This design was run with a modified .lib file in place of the original IHP SG13G2 PDK's. Gate delays, capacitances and power were changed (see the excerpt below), so these are not the results of the original IHP SG13G2. The PDK's .lef, .gds and wire RC files are unchanged.

<file path="src/rtl/spi_ram_pkg.sv">
// Shared definitions for the SPI RAM subsystem.
//
// Contents:
//   - Default address and data widths for the SPI RAM path.
//   - State encodings for the two-port arbiter, plus a typed enum built on them.
//   - Port index constants: CPU = port 0, loader/debug = port 1.
package spi_ram_pkg;

  localparam int unsigned ADDR_BITS_DEF = 16;
  localparam int unsigned DATA_BITS_DEF = 16;

  localparam logic [1:0] ARB_IDLE  = 2'd0;
  localparam logic [1:0] ARB_ISSUE = 2'd1;
  localparam logic [1:0] ARB_WAIT  = 2'd2;
  localparam logic [1:0] ARB_DONE  = 2'd3;

  localparam logic PORT_CPU    = 1'b0;
  localparam logic PORT_LOADER = 1'b1;

  typedef enum logic [1:0] {
    StIdle  = ARB_IDLE,
    StIssue = ARB_ISSUE,
    StWait  = ARB_WAIT,
    StDone  = ARB_DONE
  } arb_state_e;

endpackage

</file>
<file path="src/rtl/spi_ram_arbiter.sv">
// Two-port arbiter in front of the single SPI RAM controller.
//
// Port 0 (CPU) and port 1 (loader/debug) each use a level request that is held
// until a one-cycle done pulse. The arbiter picks a winner in idle, issues one
// start_read/start_write pulse, waits for the controller busy flag to drop, and
// returns read data to the granted port. All outputs are registered.
//
// Configuration macro:
//   SPI_ARB_FIXED_PRIO_EN - when defined, port 0 always wins ties and there is
//                           no round-robin pointer. Default is round-robin.
//
// Ports:
//   i_clk, i_rst_n                 clock, asynchronous active-low reset
//   i_pN_req/we/addr/wdata         port N request, direction, address, write data
//   o_pN_rdata, o_pN_done          port N read data (held), completion pulse
//   o_ram_addr, o_ram_data_in      controller address / write data
//   o_ram_start_read/write         one-cycle controller start pulses
//   i_ram_data_out, i_ram_busy     controller read data / busy
//   o_grant                        port owning the current or last transaction
//   o_arb_busy                     high while not idle
module spi_ram_arbiter
  import spi_ram_pkg::*;
#(
  parameter int unsigned ADDR_BITS = ADDR_BITS_DEF,
  parameter int unsigned DATA_BITS = DATA_BITS_DEF
) (
  input  logic                 i_clk,
  input  logic                 i_rst_n,
  input  logic                 i_p0_req,
  input  logic                 i_p0_we,
  input  logic [ADDR_BITS-1:0] i_p0_addr,
  input  logic [DATA_BITS-1:0] i_p0_wdata,
  output logic [DATA_BITS-1:0] o_p0_rdata,
  output logic                 o_p0_done,
  input  logic                 i_p1_req,
  input  logic                 i_p1_we,
  input  logic [ADDR_BITS-1:0] i_p1_addr,
  input  logic [DATA_BITS-1:0] i_p1_wdata,
  output logic [DATA_BITS-1:0] o_p1_rdata,
  output logic                 o_p1_done,
  output logic [ADDR_BITS-1:0] o_ram_addr,
  output logic [DATA_BITS-1:0] o_ram_data_in,
  output logic                 o_ram_start_read,
  output logic                 o_ram_start_write,
  input  logic [DATA_BITS-1:0] i_ram_data_out,
  input  logic                 i_ram_busy,
  output logic                 o_grant,
  output logic                 o_arb_busy
);

  arb_state_e           r_state;
  logic                 r_we;
  logic                 r_grant;
  logic                 r_arb_busy;
  logic                 r_start_read;
  logic                 r_start_write;
  logic                 r_p0_done;
  logic                 r_p1_done;
  logic [ADDR_BITS-1:0] r_ram_addr;
  logic [DATA_BITS-1:0] r_ram_data_in;
  logic [DATA_BITS-1:0] r_p0_rdata;
  logic [DATA_BITS-1:0] r_p1_rdata;

  logic                 w_any_req;
  logic                 w_winner;
  logic                 w_sel_we;
  logic [ADDR_BITS-1:0] w_sel_addr;
  logic [DATA_BITS-1:0] w_sel_wdata;

`ifdef SPI_ARB_FIXED_PRIO_EN
  // Port 0 wins whenever it requests; port 1 may starve.
  function automatic logic pick_winner(input logic req0, input logic req1);
    if (req0) return PORT_CPU;
    if (req1) return PORT_LOADER;
    return PORT_CPU;
  endfunction

  assign w_winner = pick_winner(i_p0_req, i_p1_req);
`else
  logic r_last;

  // On a tie the port that did not own the previous grant wins.
  function automatic logic pick_winner(input logic req0, input logic req1, input logic last);
    if (req0 && req1) return ~last;
    if (req1) return PORT_LOADER;
    return PORT_CPU;
  endfunction

  assign w_winner = pick_winner(i_p0_req, i_p1_req, r_last);
`endif

  assign w_any_req = i_p0_req | i_p1_req;

  always_comb begin
    w_sel_we    = i_p0_we;
    w_sel_addr  = i_p0_addr;
    w_sel_wdata = i_p0_wdata;
    if (w_winner == PORT_LOADER) begin
      w_sel_we    = i_p1_we;
      w_sel_addr  = i_p1_addr;
      w_sel_wdata = i_p1_wdata;
    end
  end

  // Starts are loaded on the idle->issue edge so they are high exactly during ISSUE.
  always_ff @(posedge i_clk or negedge i_rst_n) begin
    if (!i_rst_n) begin
      r_state       <= StIdle;
      r_we          <= 1'b0;
      r_grant       <= 1'b0;
      r_arb_busy    <= 1'b0;
      r_start_read  <= 1'b0;
      r_start_write <= 1'b0;
      r_p0_done     <= 1'b0;
      r_p1_done     <= 1'b0;
      r_ram_addr    <= '0;
      r_ram_data_in <= '0;
      r_p0_rdata    <= '0;
      r_p1_rdata    <= '0;
`ifndef SPI_ARB_FIXED_PRIO_EN
      r_last        <= PORT_LOADER;
`endif
    end else begin
      unique case (r_state)
        StIdle: begin
          if (w_any_req) begin
            r_state       <= StIssue;
            r_grant       <= w_winner;
            r_we          <= w_sel_we;
            r_ram_addr    <= w_sel_addr;
            r_ram_data_in <= w_sel_wdata;
            r_start_read  <= ~w_sel_we;
            r_start_write <= w_sel_we;
            r_arb_busy    <= 1'b1;
`ifndef SPI_ARB_FIXED_PRIO_EN
            r_last        <= w_winner;
`endif
          end
        end
        StIssue: begin
          r_start_read  <= 1'b0;
          r_start_write <= 1'b0;
          r_state       <= StWait;
        end
        StWait: begin
          // Controller busy is already up by the first WAIT edge.
          if (!i_ram_busy) begin
            if (!r_we) begin
              if (r_grant == PORT_LOADER) r_p1_rdata <= i_ram_data_out;
              else                        r_p0_rdata <= i_ram_data_out;
            end
            if (r_grant == PORT_LOADER) r_p1_done <= 1'b1;
            else                        r_p0_done <= 1'b1;
            r_state <= StDone;
          end
        end
        StDone: begin
          // Requests are not sampled here; the requester drops req on this edge.
          r_p0_done  <= 1'b0;
          r_p1_done  <= 1'b0;
          r_arb_busy <= 1'b0;
          r_state    <= StIdle;
        end
        default: r_state <= StIdle;
      endcase
    end
  end

  assign o_p0_rdata        = r_p0_rdata;
  assign o_p0_done         = r_p0_done;
  assign o_p1_rdata        = r_p1_rdata;
  assign o_p1_done         = r_p1_done;
  assign o_ram_addr        = r_ram_addr;
  assign o_ram_data_in     = r_ram_data_in;
  assign o_ram_start_read  = r_start_read;
  assign o_ram_start_write = r_start_write;
  assign o_grant           = r_grant;
  assign o_arb_busy        = r_arb_busy;

endmodule

</file>
<file path="config.mk">
export PLATFORM = ihp-sg13g2
export DESIGN_NAME = spi_ram_arbiter
export DESIGN_NICKNAME = d
export VERILOG_FILES = /design/src/rtl/spi_ram_pkg.sv /design/src/rtl/spi_ram_arbiter.sv
export SDC_FILE = /design/constraint.sdc
export NUM_CORES = 1
export LEC_CHECK = 0
export BUFFER_PORTS_ARGS = -buffer_cell sg13g2_buf_4
export CAP_MARGIN = 20
export CELL_PAD_IN_SITES_DETAIL_PLACEMENT = 1
export CELL_PAD_IN_SITES_GLOBAL_PLACEMENT = 2
export CORE_MARGIN = 20
export CORE_UTILIZATION = 34
export DETAILED_ROUTE_END_ITERATION = 16
export GPL_TIMING_DRIVEN = 0
export LIB_FILES = /design/modified/sg13g2_stdcell_typ_1p20V_25C.lib
export PLACE_DENSITY = 0.95
export SYNTH_ARGS = -nofsm -noshare
export SYNTH_HDL_FRONTEND = slang
export SYNTH_SLANG_ARGS = --single-unit
export TNS_END_PERCENT = 100
</file>
<file path="constraint.sdc">
create_clock -name i_clk -period 1.95 [get_ports i_clk]
set_input_delay 0.0975 -clock i_clk [delete_from_list [all_inputs] [get_ports i_clk]]
set_output_delay 0.0975 -clock i_clk [all_outputs]
set_load 0.005 [all_outputs]
</file>
<file path="ihp-sg13g2_excerpts/config.mk">
# Excerpt of ihp-sg13g2/config.mk
# A value set with ?= is a default, which the design's own settings replace.
export DONT_USE_CELLS += \
sg13g2_lgcp_1 \
sg13g2_sighold \
sg13g2_slgcp_1 \
sg13g2_dfrbp_2
export MIN_ROUTING_LAYER    ?= Metal2
export MAX_ROUTING_LAYER    ?= Metal5
</file>
<file path="ihp-sg13g2_excerpts/tech.lef">
# Excerpt of ihp-sg13g2/lef/sg13g2_tech.lef
LAYER Metal2
  TYPE ROUTING ;
  DIRECTION VERTICAL ;
  PITCH 0.48 ;
  WIDTH 0.20 ;
END Metal2
LAYER Metal3
  TYPE ROUTING ;
  DIRECTION HORIZONTAL ;
  PITCH 0.42 ;
  WIDTH 0.20 ;
END Metal3
LAYER Metal4
  TYPE ROUTING ;
  DIRECTION VERTICAL ;
  PITCH 0.48 ;
  WIDTH 0.20 ;
END Metal4
LAYER Metal5
  TYPE ROUTING ;
  DIRECTION HORIZONTAL ;
  PITCH 0.42 ;
  WIDTH 0.20 ;
END Metal5
# Excerpt of ihp-sg13g2/lef/sg13g2_stdcell.lef
SITE CoreSite
  CLASS CORE ;
  SIZE 0.48 BY 3.78 ;
END CoreSite
</file>
<file path="ihp-sg13g2_excerpts/setRC.tcl">
# Excerpt of ihp-sg13g2/setRC.tcl
# kohm/um and pF/um, for estimates until the routed wires are extracted.
set_layer_rc -layer Metal2 -resistance 2.53519E-03 -capacitance 1.69121E-04
set_layer_rc -layer Metal3 -resistance 1.54329E-03 -capacitance 1.82832E-04
set_layer_rc -layer Metal4 -resistance 6.31424E-04 -capacitance 1.66454E-04
set_layer_rc -layer Metal5 -resistance 6.84051E-04 -capacitance 8.57431E-05
set_wire_rc -signal -resistance 2.07259E-03 -capacitance 1.73072E-04
set_wire_rc -clock -resistance 2.48603E-03 -capacitance 1.44812E-04
</file>
<file path="ihp-sg13g2_excerpts/modified/cells.lib">
/* modified .lib: these are not the original PDK's values */
/* Excerpt of the modified library that the flow read. Cells: for some kinds of gate, the type with
   the most instances after synthesis of the first run. It also covers part of the worst setup path
   after synthesis of the first run. Some of that path's arcs have their delay table, with only the
   index points near the path's slews and loads. Where several tables fit an arc's edges, the
   slowest sets its delay; tables that set no delay on this path are left out. The other tables are
   samples, cut to their first index points. Other cells, attributes and tables are omitted. */
/* /design/modified/sg13g2_stdcell_typ_1p20V_25C.lib (modified) */
library (sg13g2_stdcell_typ_1p20V_25C) {
  delay_model : table_lookup;
  capacitive_load_unit (1,pf);
  leakage_power_unit : "1pW";
  time_unit : "1ns";
  voltage_unit : "1V";
  nom_voltage : 1.2;
  power_lut_template (POWER_7x7ds1) {
    variable_1 : input_transition_time;
    variable_2 : total_output_net_capacitance;
  }
  lu_table_template (TIMING_DELAY_7x7ds1) {
    variable_1 : input_net_transition;
    variable_2 : total_output_net_capacitance;
  }
  power_lut_template (passive_POWER_7x1ds1) {
    variable_1 : input_transition_time;
  }
  cell (sg13g2_a22oi_1) {
    area : 10.8486;
    cell_leakage_power : 86.0963;
    pin (Y) {
      direction : "output";
      function : "!((A1*A2)+(B1*B2))";
      max_capacitance : 0.3;
      timing () {
        related_pin : "A1";
        timing_sense : negative_unate;
        timing_type : combinational;
        cell_rise (TIMING_DELAY_7x7ds1) {
          index_1 ("0.0186, 0.0966, 0.174");
          index_2 ("0.001, 0.0234");
          values ( \
            "0.048127, 0.165139", \
            "0.0730049, 0.194782", \
            "0.0877989, 0.219455" \
          );
        }
      }
      internal_power () {
        related_pin : "B2";
        rise_power (POWER_7x7ds1) {
          index_1 ("0.0186, 0.0966, 0.174");
          index_2 ("0.001, 0.0234");
          values ( \
            "0.00276063, 0.00302131", \
            "0.00247813, 0.00278008", \
            "0.00253404, 0.00275938" \
          );
        }
      }
    }
    pin (A1) {
      direction : "input";
      capacitance : 0.0041278;
    }
    pin (A2) {
      direction : "input";
      capacitance : 0.00411727;
    }
    pin (B1) {
      direction : "input";
      capacitance : 0.00404037;
    }
    pin (B2) {
      direction : "input";
      capacitance : 0.00401047;
    }
  }
  cell (sg13g2_and3_1) {
    area : 12.7008;
    cell_leakage_power : 133.462;
    pin (X) {
      direction : "output";
      function : "(A*B*C)";
      max_capacitance : 0.3;
      timing () {
        related_pin : "A";
        timing_sense : positive_unate;
        timing_type : combinational;
        cell_rise (TIMING_DELAY_7x7ds1) {
          index_1 ("0.0186, 0.0966, 0.174");
          index_2 ("0.001, 0.0234, 0.039");
          values ( \
            "0.0611323, 0.112545, 0.14244", \
            "0.082756, 0.134516, 0.164607", \
            "0.0984973, 0.151301, 0.181407" \
          );
        }
      }
    }
    pin (A) {
      direction : "input";
      capacitance : 0.00268786;
    }
    pin (B) {
      direction : "input";
      capacitance : 0.00266527;
    }
    pin (C) {
      direction : "input";
      capacitance : 0.00267383;
    }
  }
  cell (sg13g2_buf_16) {
    area : 45.36;
    pin (X) {
      direction : "output";
      function : "A";
      max_capacitance : 4.8;
      timing () {
        related_pin : "A";
        timing_sense : positive_unate;
        timing_type : combinational;
        cell_rise (TIMING_DELAY_7x7ds1) {
          index_1 ("0.0186, 0.0966, 0.174");
          index_2 ("0.001, 0.3744, 0.624");
          values ( \
            "0.0660441, 0.153332, 0.205324", \
            "0.11046, 0.199156, 0.251038", \
            "0.139271, 0.230345, 0.281998" \
          );
        }
      }
    }
    pin (A) {
      direction : "input";
      capacitance : 0.0218239;
    }
  }
  cell (sg13g2_buf_8) {
    area : 23.5872;
    cell_leakage_power : 498.737;
    pin (X) {
      direction : "output";
      function : "A";
      max_capacitance : 2.4;
    }
    pin (A) {
      direction : "input";
      capacitance : 0.0109642;
    }
  }
  cell (sg13g2_dfrbpq_1) {
    area : 48.9888;
    cell_leakage_power : 245.048;
    pin (Q) {
      direction : "output";
      function : "IQ";
      max_capacitance : 0.3;
      timing () {
        related_pin : "CLK";
        timing_sense : non_unate;
        timing_type : rising_edge;
        cell_fall (TIMING_DELAY_7x7ds1) {
          index_1 ("0.0186, 0.0966");
          index_2 ("0.0234, 0.039, 0.0648");
          values ( \
            "0.175659, 0.204734, 0.252722", \
            "0.207357, 0.236547, 0.284509" \
          );
        }
      }
    }
    pin (CLK) {
      direction : "input";
      capacitance : 0.00376676;
      internal_power () {
        rise_power (passive_POWER_7x1ds1) {
          index_1 ("0.0186, 0.0966, 0.174");
          values ( \
            "0.00839557, 0.00810198, 0.00812204" \
          );
        }
      }
    }
    pin (D) {
      direction : "input";
      capacitance : 0.00193068;
    }
    pin (RESET_B) {
      direction : "input";
      capacitance : 0.00691786;
    }
    ff (IQ,IQN) {
      clear : "RESET_B'";
      clocked_on : "CLK";
      next_state : "D";
    }
  }
  cell (sg13g2_inv_1) {
    area : 5.4432;
    cell_leakage_power : 60.4831;
    pin (Y) {
      direction : "output";
      function : "!(A)";
      max_capacitance : 0.3;
      timing () {
        related_pin : "A";
        timing_sense : negative_unate;
        timing_type : combinational;
        cell_rise (TIMING_DELAY_7x7ds1) {
          index_1 ("0.0186, 0.0966, 0.174");
          index_2 ("0.001, 0.0234");
          values ( \
            "0.0176856, 0.0730113", \
            "0.0342567, 0.109546", \
            "0.042535, 0.138486" \
          );
        }
      }
    }
    pin (A) {
      direction : "input";
      capacitance : 0.00338359;
    }
  }
  cell (sg13g2_mux2_1) {
    area : 18.144;
    cell_leakage_power : 261.119;
    pin (X) {
      direction : "output";
      function : "(!S*A0)+(S*A1)";
      max_capacitance : 0.3;
      timing () {
        related_pin : "S";
        timing_sense : negative_unate;
        timing_type : combinational;
        when : "(A0 * !A1)";
        cell_fall (TIMING_DELAY_7x7ds1) {
          index_1 ("0.0186, 0.0966, 0.174");
          index_2 ("0.001, 0.0234");
          values ( \
            "0.160784, 0.237433", \
            "0.199511, 0.276077", \
            "0.224189, 0.300617" \
          );
        }
      }
      internal_power () {
        related_pin : "S";
        rise_power (POWER_7x7ds1) {
          index_1 ("0.0186, 0.0966, 0.174");
          index_2 ("0.001, 0.0234");
          values ( \
            "0.00971214, 0.0101194", \
            "0.00961441, 0.010001", \
            "0.00958103, 0.00989186" \
          );
        }
      }
    }
    pin (A0) {
      direction : "input";
      capacitance : 0.00333666;
    }
    pin (A1) {
      direction : "input";
      capacitance : 0.00346153;
    }
    pin (S) {
      direction : "input";
      capacitance : 0.00606037;
    }
  }
  cell (sg13g2_nand2_1) {
    area : 7.2576;
    cell_leakage_power : 57.6844;
    pin (Y) {
      direction : "output";
      function : "!(A*B)";
      max_capacitance : 0.3;
    }
    pin (A) {
      direction : "input";
      capacitance : 0.00288593;
    }
    pin (B) {
      direction : "input";
      capacitance : 0.00297812;
    }
  }
  cell (sg13g2_nand2b_2) {
    area : 14.5152;
    pin (Y) {
      direction : "output";
      function : "!(!A_N*B)";
      max_capacitance : 0.6;
      timing () {
        related_pin : "A_N";
        timing_sense : positive_unate;
        timing_type : combinational;
        cell_fall (TIMING_DELAY_7x7ds1) {
          index_1 ("0.0186, 0.0966");
          index_2 ("0.001, 0.0468, 0.078");
          values ( \
            "0.0749501, 0.167527, 0.226927", \
            "0.108924, 0.201702, 0.261178" \
          );
        }
      }
    }
    pin (A_N) {
      direction : "input";
      capacitance : 0.00219968;
    }
    pin (B) {
      direction : "input";
      capacitance : 0.00561566;
    }
  }
  cell (sg13g2_nor2b_1) {
    area : 9.072;
    cell_leakage_power : 112.022;
    pin (Y) {
      direction : "output";
      function : "!(A+!B_N)";
      max_capacitance : 0.3;
    }
    pin (A) {
      direction : "input";
      capacitance : 0.00295271;
    }
    pin (B_N) {
      direction : "input";
      capacitance : 0.00228859;
    }
  }
  cell (sg13g2_nor4_2) {
    area : 21.7728;
    pin (Y) {
      direction : "output";
      function : "!(A+B+C+D)";
      max_capacitance : 0.6;
      timing () {
        related_pin : "D";
        timing_sense : negative_unate;
        timing_type : combinational;
        cell_rise (TIMING_DELAY_7x7ds1) {
          index_1 ("0.0186, 0.0966, 0.174");
          index_2 ("0.001, 0.0468, 0.078");
          values ( \
            "0.0535487, 0.292326, 0.451178", \
            "0.074422, 0.314357, 0.473822", \
            "0.0897926, 0.337839, 0.49715" \
          );
        }
      }
    }
    pin (A) {
      direction : "input";
      capacitance : 0.00581647;
    }
    pin (B) {
      direction : "input";
      capacitance : 0.00577433;
    }
    pin (C) {
      direction : "input";
      capacitance : 0.00572878;
    }
    pin (D) {
      direction : "input";
      capacitance : 0.00558931;
    }
  }
  cell (sg13g2_o21ai_1) {
    area : 9.072;
    cell_leakage_power : 70.9184;
    pin (Y) {
      direction : "output";
      function : "!((A1+A2)*B1)";
      max_capacitance : 0.3;
      timing () {
        related_pin : "A1";
        timing_sense : negative_unate;
        timing_type : combinational;
        cell_rise (TIMING_DELAY_7x7ds1) {
          index_1 ("0.0186, 0.0966");
          index_2 ("0.001, 0.0234");
          values ( \
            "0.0621626, 0.207973", \
            "0.0886739, 0.23811" \
          );
        }
      }
    }
    pin (A1) {
      direction : "input";
      capacitance : 0.00431558;
    }
    pin (A2) {
      direction : "input";
      capacitance : 0.00427597;
    }
    pin (B1) {
      direction : "input";
      capacitance : 0.00410833;
    }
  }
  cell (sg13g2_xor2_1) {
    area : 14.5152;
    cell_leakage_power : 155.246;
    pin (X) {
      direction : "output";
      function : "(A^B)";
      max_capacitance : 0.3;
      timing () {
        related_pin : "A";
        timing_sense : non_unate;
        timing_type : combinational;
        cell_rise (TIMING_DELAY_7x7ds1) {
          index_1 ("0.0186, 0.0966");
          index_2 ("0.001, 0.0234");
          values ( \
            "0.0593135, 0.192574", \
            "0.088213, 0.226005" \
          );
        }
      }
    }
    pin (A) {
      direction : "input";
      capacitance : 0.00563036;
    }
    pin (B) {
      direction : "input";
      capacitance : 0.0050329;
    }
  }
}
</file>
# results with the modified .lib
# Word level (Yosys, flattened, before mapping)

Cells that the tools add are included.

Bits in registers: 74
Bits of input ports: 87
Output and inout bits: 70
Logic and storage cells: 64

Eq/ne operators: 7
Muxes and demuxes: 25
Bitwise logic cells: 6
Reduce and logical (&&, ||, !) cells: 13

Operators by type and width:

| cell                                                             | number |
|---|---|
| 16-bit two-way mux                                               | 2 |
| 1-bit two-way mux                                                | 15 |
| 1-bit one-hot mux with 2 select lines                            | 5 |
| 2-bit != test (second input constant)                            | 4 |
| 2-bit one-hot mux with 4 select lines                            | 1 |
| 2-bit AND reduction                                              | 4 |
| 4-bit AND reduction                                              | 2 |
| 3-bit AND reduction                                              | 2 |
| 2-bit nonzero test                                               | 3 |
| 1-bit NOT                                                        | 5 |
| 2-bit == test (second input constant)                            | 2 |
| 2-bit two-way mux                                                | 2 |
| 2-bit by 1-bit == test with 1-bit output (second input constant) | 1 |
| 2-bit zero test                                                  | 1 |
| 1-bit logical AND                                                | 1 |
| 1-bit bitwise OR                                                 | 1 |

# Logic depth before layout (Yosys ltp)

Gate-level depths: netlist of the first run.

Depth in word-level cells: 9
Mapped depth: 6
Depth with buffers taken out: 4

# Worst setup path before layout of the first run

Ideal clock, no wire load.

Path kind: reg-to-reg
Start point: reg r_state[0]
End point: reg r_p0_rdata[0] (netlist: o_p0_rdata[0])
Setup time: 104 ps
Arrival: 847 ps
Setup slack: 999 ps
Cell stages (with the launch flop): 6
Path buffers: 2
Period minus slack after synthesis: 951 ps
Cell sequence: dfrbpq_1 -> nand2b_2 -> nor4_2 -> buf_8 -> buf_16 -> mux2_1

Cells in the longest elaborated chain, start to end: 2

Ends and longest elaborated chain:

| element                       | line                   | source |
|---|---|---|
| from (decl)                   | spi_ram_arbiter.sv:51  | `arb_state_e r_state;` |
| from (signal assigned)        | spi_ram_arbiter.sv:108 | `r_state <= StIdle;` |
| from (signal assigned)        | spi_ram_arbiter.sv:127 | `r_state <= StIssue;` |
| from (signal assigned)        | spi_ram_arbiter.sv:143 | `r_state <= StWait;` |
| 2-bit == test                 | spi_ram_arbiter.sv:124 | `unique case (r_state)` |
| 4-bit AND reduction (no line) | -                      |  |
| to (signal assigned)          | spi_ram_arbiter.sv:150 | `else r_p0_rdata <= i_ram_data_out;` |
| to (decl)                     | spi_ram_arbiter.sv:61  | `logic [DATA_BITS-1:0] r_p0_rdata;` |

Every way passes these cells.
A chain may end at the register's enable or synchronous reset.

# Worst setup path in the final report of the first run

Start point: reg r_state[1]
End point: reg r_ram_addr[11] (netlist: o_ram_addr[11])

Cells in the longest elaborated chain, start to end: 2

Ends and longest elaborated chain:

| element                       | line                   | source |
|---|---|---|
| 2-bit zero test               | spi_ram_arbiter.sv:124 |  |
| 2-bit AND reduction (no line) | -                      |  |
| to (signal assigned)          | spi_ram_arbiter.sv:130 | `r_ram_addr <= w_sel_addr;` |
| to (decl)                     | spi_ram_arbiter.sv:59  | `logic [ADDR_BITS-1:0] r_ram_addr;` |

Every way passes these cells.

# The excerpt's cells in the synthesized netlist of the first run

Instances and area:

| cell                         | number | area (µm²) |
|---|---|---|
| dfrbpq_1                     | 74     | 3625.2 |
| a22oi_1                      | 34     | 368.9 |
| o21ai_1                      | 34     | 308.4 |
| inv_1                        | 34     | 185.1 |
| mux2_1                       | 22     | 399.2 |
| buf_8                        | 5      | 117.9 |
| nor2b_1                      | 3      | 27.2 |
| nand2_1                      | 3      | 21.8 |
| buf_16                       | 2      | 90.7 |
| nor4_2                       | 2      | 43.5 |
| nand2b_2                     | 2      | 29.0 |
| and3_1                       | 2      | 25.4 |
| xor2_1                       | 1      | 14.5 |
| types not in the excerpt (8) | 32     | 457.2 |
| total                        | 250    | 5714.1 |

# Worst setup path after synthesis of the first run, arc by arc

Ideal clock, no wire load.

Path kind: reg-to-reg
Launch clock arrival: 0.0000 ns

Arc by arc:

| cell     | timing arc | edge in and out | input transition (ns) | fanout | load (pF) | cell delay (ns) | arrival at the output (ns) |
|---|---|---|---|---|---|---|---|
| dfrbpq_1 | CLK->Q     | rise->fall      | 0.0000                | 8      | 0.0266    | 0.1741          | 0.1741 |
| nand2b_2 | A_N->Y     | fall->fall      | 0.0741                | 3      | 0.0148    | 0.1271          | 0.3012 |
| nor4_2   | D->Y       | fall->rise      | 0.0653                | 1      | 0.0112    | 0.1191          | 0.4203 |
| buf_8    | A->X       | rise->rise      | 0.1354                | 7      | 0.0588    | 0.1526          | 0.5729 |
| buf_16   | A->X       | rise->rise      | 0.0552                | 10     | 0.0612    | 0.1011          | 0.6740 |
| mux2_1   | S->X       | rise->fall      | 0.0361                | 1      | 0.0019    | 0.1727          | 0.8467 |

Arrival: 0.8467 ns
Data required time: 1.8458 ns
Setup slack: 0.9991 ns

# results with the modified .lib
==> results by group, run 1 <==
Outcome
  – Status: finished, violations left
  – Failing checks: fanout limit

Die
  – Die width: 170 µm
  – Die footprint: ~0.029 mm²
  – Core area: around 0.016 mm²
  – Starting Density: 0.355
  – Die Y: approximately 170 µm
  – IO Count: 157
  – Row count: 33
  – Tap cells: 0

Cells and area
  – Layout area overhead: 74.7%
  – Layout cell share with drive strength beyond 1: 0.391
  – Most common cell after layout, fill and taps aside: buf_4
  – Diode count: 0
  – Nets: ~620
  – Finished layout cell area: 0.00998 mm²
  – Leading cell types in the layout, fill and taps excluded: buf_4, dlygate4sd3_1, dfrbpq_1

Clock network
  – CTS buffer count: 17
  – Post-CTS setup buffers: 0
  – Clock Root Buffer: buf_4
  – TritonCTS sink count: 74
  – H-Tree Depth: 4
  – CTS max path bufs: 2
  – CTS tree: built
  – CTS clk-pin slew, worst paths: ~0.050 ns
  – Worst skew pair latency: 0.45 ns

Pwr
  – Pwr/cell area: slightly above 600 mW/mm²
  – Clk pwr share: 0.180
  – Max VDD drop: approximately 6.6 mV
  – Sequential fraction of design power: 0.440
  – Leakage: 336 nW
  – Switching share of power: 0.291
  – Comb pwr share: 0.380
  – P_sw: around 0.0018 W
  – Pint: 0.00428 W

Worst setup path
  – Reg-to-reg endpoint: o_ram_addr[11]$_DFFE_PN0P_
  – WP data required: approximately 2.3 ns
  – Top cell family by delay on the critical path: buffers and inverters
  – Crit Path Max Fanout: 8
  – Reg2reg start: r_state[1]$_DFFE_PN0P_
  – CP startpoint kind: register
  – Slowest cell on crit path: dlygate4sd3_1
  – WS Path Type: reg -> reg
  – Cell mode on critical path: buf_4
  – Worst r2r path cells: 9
  – Worst-path cell chain: buf_1 -> nor2_1 -> and3_1 -> buf_4 -> buf_4 -> buf_2 -> a22oi_1 -> dlygate4sd3_1 -> o21ai_1
  – Worst setup EP type: register
  – CP bufs+invs: 5
  – Largest stage delay, worst path: ~0.48 ns
  – WP depth: 9
  – Critical Path AT: 2.11 ns
  – Reg-to-reg slack, setup: 0.18 ns

Placement
  – Pre-CTS setup slack: 0.404 ns
  – I/O Buffers: approximately 160
  – Placed inst area: ~0.008 mm²
  – Final RePlAce weighted congestion: around 0.57
  – HPWL after detailed placement: ~13,000 µm

STA
  – Fmax: around 0.57 GHz
  – Fin crit period: 1.77 ns
  – RSZ-0062 raised after global routing: no
  – Setup-failing EPs final: 0
  – Setup TNS: 0 ns
  – Worst-margin pin slew: 0.362 ns
  – Tcrit/Tclk final: 0.907
  – Setup ws final: 0.182 ns
  – Max-slew violation count: 0
  – Fin. Hold Viols: 0
  – Hold_ws: a little under 0.03 ns
  – Relative slew margins: 0.856
  – Max-fanout violation count: 1
  – Clock skew: roughly 0.0064 ns

Route
  – Via count: around 3,000
  – DR WL Metal3: 7930 µm
  – Final WL: about 19,000 µm
  – First-pass iteration count of the detailed router: 4
  – Wl on Metal2: 10,600 µm
  – Residual DRC: 0
  – DRT iter0 DRCs: ~120
  – Vias per Instance: approximately 5.5
  – Final ANT Viol Nets: 0
  – Routed WL per cell: roughly 35 µm
  – Metal4 WL post-DR: 188 µm

Synthesis
  – Top cell type by total area after synthesis: dfrbpq_1
  – Area contributors post-synth: dfrbpq_1, mux2_1, a22oi_1, o21ai_1, mux2_2
  – Mapped Avg Cell Area: roughly 23 µm²
  – Post-synthesis sequential element count: 74
  – Ys Warns: 1
  – Synthesized cell area: ~0.0057 mm²
  – Seq/Total Area, Yosys: 0.634
  – Synth Net Count: 337
  – Cells after Synth: 250
  – Post-synth top area share: 0.634
  – Synth cell types: 21

Hold path
  – HP Class: in -> reg
  – Hold path start: i_p0_we
  – Worst Hold Endpoint: o_ram_start_write$_DFFE_PN0P_
  – WHS Path Cells: 3

GRT
  – GRT Total Usage: 0.0887
  – Grt ovf: 0
  – First-pass GRT wire length: 27,300 µm
  – Largest net degree at the start of global routing: 17
  – Antenna violations before repair: 0
  – Number of global-route vias before repair: roughly 3,300

Job
  – # Max-Cap Violations: 0
-- power groups by stage --
stage               sequential (W)  combinational [W]  clock, W
global placement           0.00266            0.00190         0
finish                     0.00266            0.00229   0.00109
global route               0.00272            0.00247   0.00116
floorplan                  0.00259           0.000835         0
detailed placement         0.00267            0.00200         0
CTS                        0.00265            0.00226   0.00110
-- flip-flops by register name, indices dropped and copies added (netlist names), 2 cells and up --
| register | count |
|---|---|
| o_p0_rdata | 16 |
| o_p1_rdata | 16 |
| o_ram_addr | 16 |
| o_ram_data_in | 16 |
| r_state | 2 |
-- timing repair --
| item | 4_1_cts | 5_1_grt |
|---|---|---|
| resized for setup | 0 | 6 |
| hold buffers | 85 | 0 |
| endpoints found under the hold margin | 69 | 0 |
| setup endpoints to repair | 0 | 18 |
-- worst reg2reg max path: stages (launching register included) --
cell and delay [ns]:
dfrbpq_1 0.16, buf_1 0.18, nor2_1 0.14, and3_1 0.10, buf_4 0.13, buf_4 0.13
buf_2 0.17, a22oi_1 0.11, dlygate4sd3_1 0.48, o21ai_1 0.04
-- area by class of cell --
cell class,instances,area (µm²)
Clock inverter,6,32.7
Timing Repair Buffer,266,3840
Sequential cell,74,3630
Clock buffer,17,392
Fill cell,933,6120
Inverter,35,192
Multi-Input combinational cell,126,1590
Buffer,15,308
-- cells by family after synthesis --
| kind of cell | after synthesis | synth area share |
|---|---|---|
| buffers and inverters | 50 | 0.0876 |
| muxes | 34 | 0.112 |
| DFF | 74 | 0.634 |
| AOI/OAI and AO/OA | 76 | 0.134 |
| and+or+nand+nor | 15 | 0.0298 |
| xor gates and xnor gates | 1 | 0.00254 |
-- worst max path at each step --
stage / from / to / slack, ns
2_1_floorplan: r_state[0]$_DFFE_PN0P_ / o_p0_rdata[0]$_DFFE_PN0P_ / 1.0
3_3_place_gp: r_state[0]$_DFFE_PN0P_ / o_p0_rdata[12]$_DFFE_PN0P_ / 0.90
3_5_place_dp: r_state[1]$_DFFE_PN0P_ / o_p1_rdata[8]$_DFFE_PN0P_ / 0.40
4_1_cts: r_state[1]$_DFFE_PN0P_ / o_ram_addr[0]$_DFFE_PN0P_ / 0.11
5_1_grt: r_state[1]$_DFFE_PN0P_ / o_ram_addr[11]$_DFFE_PN0P_ / 0.06
6_report: r_state[1]$_DFFE_PN0P_ / o_ram_addr[11]$_DFFE_PN0P_ / 0.18
-- layer usage --
metal	part of all wire	track usage	vias up
Metal1	-	-	1517
Metal5	0	0	-
Metal4	0.010	0.000800	0
Metal2	0.57	0.240	1418
Metal3	0.42	0.128	25
-- synthesized netlist by cell type --
cell type  count
xor2_1         1
nand2_1        3
mux2_2        12
inv_1         34
o21ai_1       34
nand2b_1       1
a22oi_1       34
mux2_1        22
buf_8          5
buf_16         2
buf_2          3
nor4_2         2
buf_4          5
and3_1         2
nor2_1         2
a21o_1         4
dfrbpq_1      74
a21oi_1        4
inv_2          1
nor2b_1        3
nand2b_2       2
-- stage by stage --
stage | std cells | util | power, W
after floorplan | 250 | - | 0.00343
after global placement | 406 | 0.495 | 0.00456
after detailed placement | 431 | 0.507 | 0.00467
after CTS | 539 | 0.619 | 0.00601
after global routing | 539 | 0.620 | 0.00636
final | 539 | 0.620 | 0.00603
Note: power is estimated with default switching activity, not from simulation.
==> run 2, diff against run 1 <==
Settings changed: CELL_PAD_IN_SITES_DETAIL_PLACEMENT 1 to not set, CELL_PAD_IN_SITES_GLOBAL_PLACEMENT 2 to not set, CORE_UTILIZATION 34 to 47, PLACE_DENSITY 0.95 to 0.89.
# results with the modified .lib
==> run 2 against run 1 <==
The flow still finishes with violations (fanout limit); total power up 0.78%; sequential power is essentially flat; final area increased by 0.47%; hold slack improved by 0.016 ns; sequential cell count is the same; clock power about the same; clock skew rose by 0.0015 ns; first-iteration DRC count is 90% higher; combinational power is essentially flat; count of clock-buffer cells in the layout unchanged; via count rose by 5.4%; final cell count is 0.56% higher; critical endpoint is now o_ram_addr[9]$_DFFE_PN0P_; largest cell class unchanged.
==> results by group, run 2 (synthesized netlist as in run 1, its figures left out) <==
Worst setup path
  – WS Path Type: reg -> reg
  – Reg-to-reg slack, setup: between 0.1 and 0.15 ns
  – WP data required: between 2 and 2.5 ns
  – Crit Path Max Fanout: 8
  – CP startpoint kind: register
  – Worst setup EP type: register
  – Critical Path AT: 2.17 ns

Hold path
  – HP Class: in -> reg

Cells and area
  – Fin cells: roughly 540
  – Nets: about 630
  – Layout cell share with drive strength beyond 1: 0.387
  – Most common cell after layout, fill and taps aside: buf_4
  – Leading cell types in the layout, fill and taps excluded: buf_4, dlygate4sd3_1, dfrbpq_1
  – Layout area overhead: 75.5%
  – Finished layout cell area: between 0.01 and 0.015 mm²
  – Diode count: 0

Route
  – Vias per Instance: 5.75
  – DRT iter0 DRCs: between 200 and 250
  – First-pass iteration count of the detailed router: 4
  – Routed WL per cell: around 34 µm
  – Final WL: between 15,000 and 20,000 µm
  – Residual DRC: 0
  – Final ANT Viol Nets: 0
  – Via count: about 3,100

Clock network
  – CTS max path bufs: 2
  – CTS buffer count: 17
  – H-Tree Depth: 4
  – Worst skew pair latency: ~0.45 ns
  – CTS tree: built
  – TritonCTS sink count: 74
  – Clock Root Buffer: buf_4
  – CTS clk-pin slew, worst paths: 0.05 ns
  – Post-CTS setup buffers: 0

Pwr
  – Pint: ~0.0043 W
  – P_sw: 0.00180 W
  – Leakage: 165 nW
  – Comb pwr share: 0.380
  – Sequential fraction of design power: 0.441
  – Max VDD drop: around 5.3 mV
  – Clk pwr share: 0.179
  – Pwr/cell area: ~600 mW/mm²
  – Switching share of power: 0.295

STA
  – Clock skew: slightly below 0.008 ns
  – Hold_ws: about 0.045 ns
  – Fin crit period: 1.84 ns
  – Fmax: roughly 0.54 GHz
  – Worst-margin pin slew: ~0.39 ns
  – Setup TNS: 0 ns
  – Setup-failing EPs final: 0
  – Setup ws final: about 0.11 ns
  – Tcrit/Tclk final: 0.943
  – RSZ-0062 raised after global routing: no
  – Fin. Hold Viols: 0
  – Relative slew margins: 0.843
  – Max-fanout violation count: 1
  – Max-slew violation count: 0

Die
  – Die footprint: between 0.02 and 0.025 mm²
  – Core area: between 0.01 and 0.015 mm²
  – IO Count: around 160
  – Tap cells: 0
  – Starting Density: 0.491
  – Row count: 28
  – Die width: 150 µm
  – Die Y: roughly 150 µm

Placement
  – Final RePlAce weighted congestion: just under 0.6
  – Placed inst area: 0.00816 mm²
  – HPWL after detailed placement: about 12,000 µm
  – I/O Buffers: about 160
  – Pre-CTS setup slack: 0.401 ns
  – DP Cell Count: around 430

GRT
  – First-pass GRT wire length: about 26,000 µm
  – Number of global-route vias before repair: around 3,300
  – GRT Total Usage: 0.110
  – Antenna violations before repair: 0
  – Largest net degree at the start of global routing: 17
  – Grt ovf: 0

Outcome
  – Failing checks: fanout limit
  – Status: finished, violations left

Job
  – # Max-Cap Violations: 0
[run 2: cell types whose count changed in the layout (fill, tap and decap cells not counted)]
cell and delta:
buf_1 +1, buf_2 -1, dlygate4sd3_1 +3
[run 2: final cells by class]
class | instances | area [µm²]
sequential | 74 | 3630
buffer | 15 | 308
timing repair buffer | 269 | 3890
multi-input combinational | 126 | 1590
clock buffer | 17 | 392
fill | 327 | 1600
clock inverter | 6 | 32.7
inverter | 35 | 192
[run 2: path summary, 6_finish.rpt]
path / end / startpoint / depth (start not counted)
worst max-delay path: o_ram_addr[9]$_DFFE_PN0P_ / r_state[1]$_DFFE_PN0P_ / 9
worst min register to register: r_state[1]$_DFFE_PN0P_ / r_state[1]$_DFFE_PN0P_ / 1
min in group asynchronous: o_ram_data_in[5]$_DFFE_PN0P_ / i_rst_n / 3
worst min-delay path: r_we$_DFFE_PN0P_ / i_p1_we / 3
worst max register to register: o_ram_addr[9]$_DFFE_PN0P_ / r_state[1]$_DFFE_PN0P_ / 9
max in group asynchronous: o_p1_done$_DFFE_PN0P_ / i_rst_n / 6
[run 2: power by group through the flow]
stage                     clock network [W]  logic (W)  registers, W
after floorplan                           0   0.000835       0.00259
after global placement                    0    0.00186       0.00266
after detailed placement                  0    0.00198       0.00267
after CTS                           0.00109    0.00223       0.00266
after global routing                0.00116    0.00248       0.00273
final                               0.00109    0.00231       0.00268
[run 2: routing by layer]
metal / global-route usage / routed length [µm] / vias to the layer above
Metal2: 0.302 / 9850 / 1483
Metal4: 0.00478 / 882 / 0
Metal1: - / - / 1519
Metal5: 0 / 0 / -
Metal3: 0.154 / 7600 / 117
[run 2: metrics by stage]
stage           util  power [W]
2_1_floorplan      -    0.00343
3_3_place_gp   0.686    0.00452
3_5_place_dp   0.701    0.00465
4_1_cts        0.857    0.00598
5_1_grt        0.862    0.00636
6_report       0.862    0.00608
[run 2: worst max-delay path: stages (launching register included)]
cell           delay [ns]
dfrbpq_1             0.16
buf_1                0.18
nor2_1               0.14
and3_1               0.10
buf_4                0.13
buf_4                0.13
buf_1                0.25
a22oi_1              0.09
dlygate4sd3_1        0.48
o21ai_1              0.06
[run 2: repair_timing]
| action | CTS | global route |
|---|---|---|
| resized for setup | 0 | 5 |
| hold buffers | 85 | 3 |
| endpoints found under the hold margin | 69 | 2 |
| setup endpoints to repair | 0 | 4 |
==> run 3, diff against run 2 <==
Settings changed: PLACE_DENSITY 0.89 to not set, PLACE_DENSITY_LB_ADDON set to 0.12.
# results with the modified .lib
==> run 3 against run 2 <==
The run still ends with fanout limit unresolved; clock skew fell by 0.0041 ns; global-route usage fell by 0.60 points; wire length is 4.8% lower; sequential cell count is the same; highest routed layer unchanged; die area stayed put; worst setup slack worse by 0.0076 ns; sequential share of layout area up 0.14 points; first-iteration DRC count decreased by 9.2%; clock power is essentially flat; maximum frequency decreased by 0.41%; critical path type unchanged; total power is 1.0% lower.
==> results by group, run 3 (synthesized netlist as in run 1, its figures left out) <==
Clock network
  – CTS clk-pin slew, worst paths: roughly 0.050 ns
  – TritonCTS sink count: 74
  – CTS buffer count: 17
  – CTS max path bufs: 2
  – H-Tree Depth: 4
  – CTS tree: built
  – Clock Root Buffer: buf_4
  – Worst skew pair latency: 0.45 ns

Die
  – Die footprint: 0.0226 mm²
  – Tap cells: 0
  – Die width: between 150 and 200 µm
  – Starting Density: 0.491
  – Die Y: around 150 µm
  – Core area: ~0.012 mm²
  – Row count: 28
  – IO Count: 157

Route
  – DR WL Metal3: ~7400 µm
  – First-pass iteration count of the detailed router: 4
  – DRT iter0 DRCs: ~200
  – Residual DRC: 0
  – Via count: roughly 3,100
  – Routed WL per cell: 32.4 µm
  – Wl on Metal2: 9110 µm
  – Vias per Instance: around 5.8
  – Final ANT Viol Nets: 0
  – Final WL: about 17,000 µm
  – Metal4 WL post-DR: 927 µm

GRT
  – Antenna violations before repair: 0
  – GRT Total Usage: 0.104
  – Global route hottest layer: Metal2
  – Metal2 usage: 0.278
  – Number of global-route vias before repair: about 3,300
  – Grt ovf: 0
  – GR Layer Usage Metal3: 0.151
  – Metal4 Use GR: 0.00582
  – First-pass GRT wire length: between 20,000 and 30,000 µm
  – Largest net degree at the start of global routing: 17

Job
  – # Max-Cap Violations: 0

Worst setup path
  – WS Path Type: reg -> reg
  – Worst setup EP type: register
  – Crit Path Max Fanout: 8
  – WP data required: 2.28 ns
  – Reg2reg start: r_state[1]$_DFFE_PN0P_
  – Reg-to-reg slack, setup: 0.10 ns
  – CP startpoint kind: register
  – Critical Path AT: 2.17 ns
  – Reg-to-reg endpoint: o_ram_addr[10]$_DFFE_PN0P_
  – Worst r2r path cells: 9

Cells and area
  – FF+latch area: 0.00363 mm²
  – Leading cell types in the layout, fill and taps excluded: buf_4, dlygate4sd3_1, dfrbpq_1
  – Layout Utilization: 0.859
  – Nets: roughly 620
  – Diode count: 0
  – Multi-input logic area: between 0.0015 and 0.002 mm²
  – Fillers: 305
  – Most common cell after layout, fill and taps aside: buf_4
  – Layout area overhead: 74.9%
  – Layout cell share with drive strength beyond 1: 0.391

Pwr
  – Clk pwr share: 0.181
  – Leakage: approximately 170 nW
  – Pwr/cell area: approximately 600 mW/mm²
  – Pint: 0.00428 W
  – Sequential fraction of design power: 0.442
  – P_sw: roughly 0.0017 W
  – Max VDD drop: slightly below 8 mV
  – Power Total: roughly 0.006 W
  – Comb pwr share: 0.378
  – Switching share of power: 0.289

Outcome
  – Status: finished, violations left
  – Failing checks: fanout limit

STA
  – Fin. Hold Viols: 0
  – Setup TNS: 0 ns
  – Tcrit/Tclk final: 0.946
  – Fin crit period: about 1.8 ns
  – RSZ-0062 raised after global routing: no
  – Setup-failing EPs final: 0
  – Max-slew violation count: 0
  – Relative slew margins: 0.851
  – Fmax: approximately 0.54 GHz
  – Worst-margin pin slew: approximately 0.37 ns
  – Setup ws final: roughly 0.10 ns
  – Max-fanout violation count: 1
  – Clock skew: approximately 0.0038 ns

Hold path
  – HP Class: in -> reg
  – Hold path start: i_p1_we
  – Worst Hold Endpoint: o_ram_start_write$_DFFE_PN0P_
  – WHS Path Cells: 3

Placement
  – I/O Buffers: 156
  – Pre-CTS setup slack: 0.413 ns
  – Final RePlAce weighted congestion: between 0.5 and 0.6
  – HPWL after detailed placement: about 11,000 µm
run 3: layer usage:
layer,part of all wire,vias to the layer above
Metal5,0,-
Metal3,0.42,114
Metal1,-,1514
Metal4,0.053,0
Metal2,0.52,1484
run 3: metrics by stage:
stage | cell area (µm²) | instances | hold WS [ns]
floorplan | 5720 | 250 | 0.172
global placement | 7980 | 406 | 0.248
detailed placement | 8150 | 430 | 0.239
CTS | 9970 | 538 | 0.0131
global route | 9990 | 539 | 0.0135
finish | 9990 | 539 | 0.0388
run 3: worst max-delay path by stage:
stage,startpoint,endpoint,slack [ns]
2_1_floorplan,r_state[0]$_DFFE_PN0P_,o_p0_rdata[0]$_DFFE_PN0P_,1.0
3_3_place_gp,r_state[0]$_DFFE_PN0P_,o_p0_rdata[0]$_DFFE_PN0P_,0.92
5_1_grt,r_state[1]$_DFFE_PN0P_,o_ram_addr[10]$_DFFE_PN0P_,0.01
4_1_cts,r_state[1]$_DFFE_PN0P_,o_ram_addr[15]$_DFFE_PN0P_,0.14
6_report,r_state[1]$_DFFE_PN0P_,o_ram_addr[10]$_DFFE_PN0P_,0.10
3_5_place_dp,r_state[1]$_DFFE_PN0P_,o_p0_rdata[0]$_DFFE_PN0P_,0.41
run 3: area by class of cell:
cell class / instances / area share
Sequential cell: 74 / 0.363
Clock buffer: 17 / 0.0392
Timing Repair Buffer: 266 / 0.386
Inverter: 35 / 0.0192
Clock inverter: 6 / 0.00327
Multi-Input combinational cell: 126 / 0.159
Buffer: 15 / 0.0309
run 3: power by group through the flow:
stage	clock network [W]	logic, W	registers, W
global route	0.00116	0.00244	0.00271
CTS	0.00109	0.00220	0.00265
detailed placement	0	0.00196	0.00266
floorplan	0	0.000835	0.00259
finish	0.00109	0.00227	0.00266
global placement	0	0.00185	0.00266
run 3: worst max-delay path, cell delays in order, from the launching register on:
cell and delay [ns]:
dfrbpq_1 0.16, buf_1 0.19, nor2_1 0.16, and3_1 0.11, buf_4 0.15, buf_8 0.12
buf_2 0.16, a22oi_1 0.11, dlygate4sd3_1 0.50, o21ai_1 0.07
run 3: repair_timing:
item                                    4_1_cts  5_1_grt
hold endpoints to repair                     69        1
endpoints found under the setup margin        0       23
setup buffers                                 0        0
hold buffers                                 85        1
gates resized for setup                       0        6
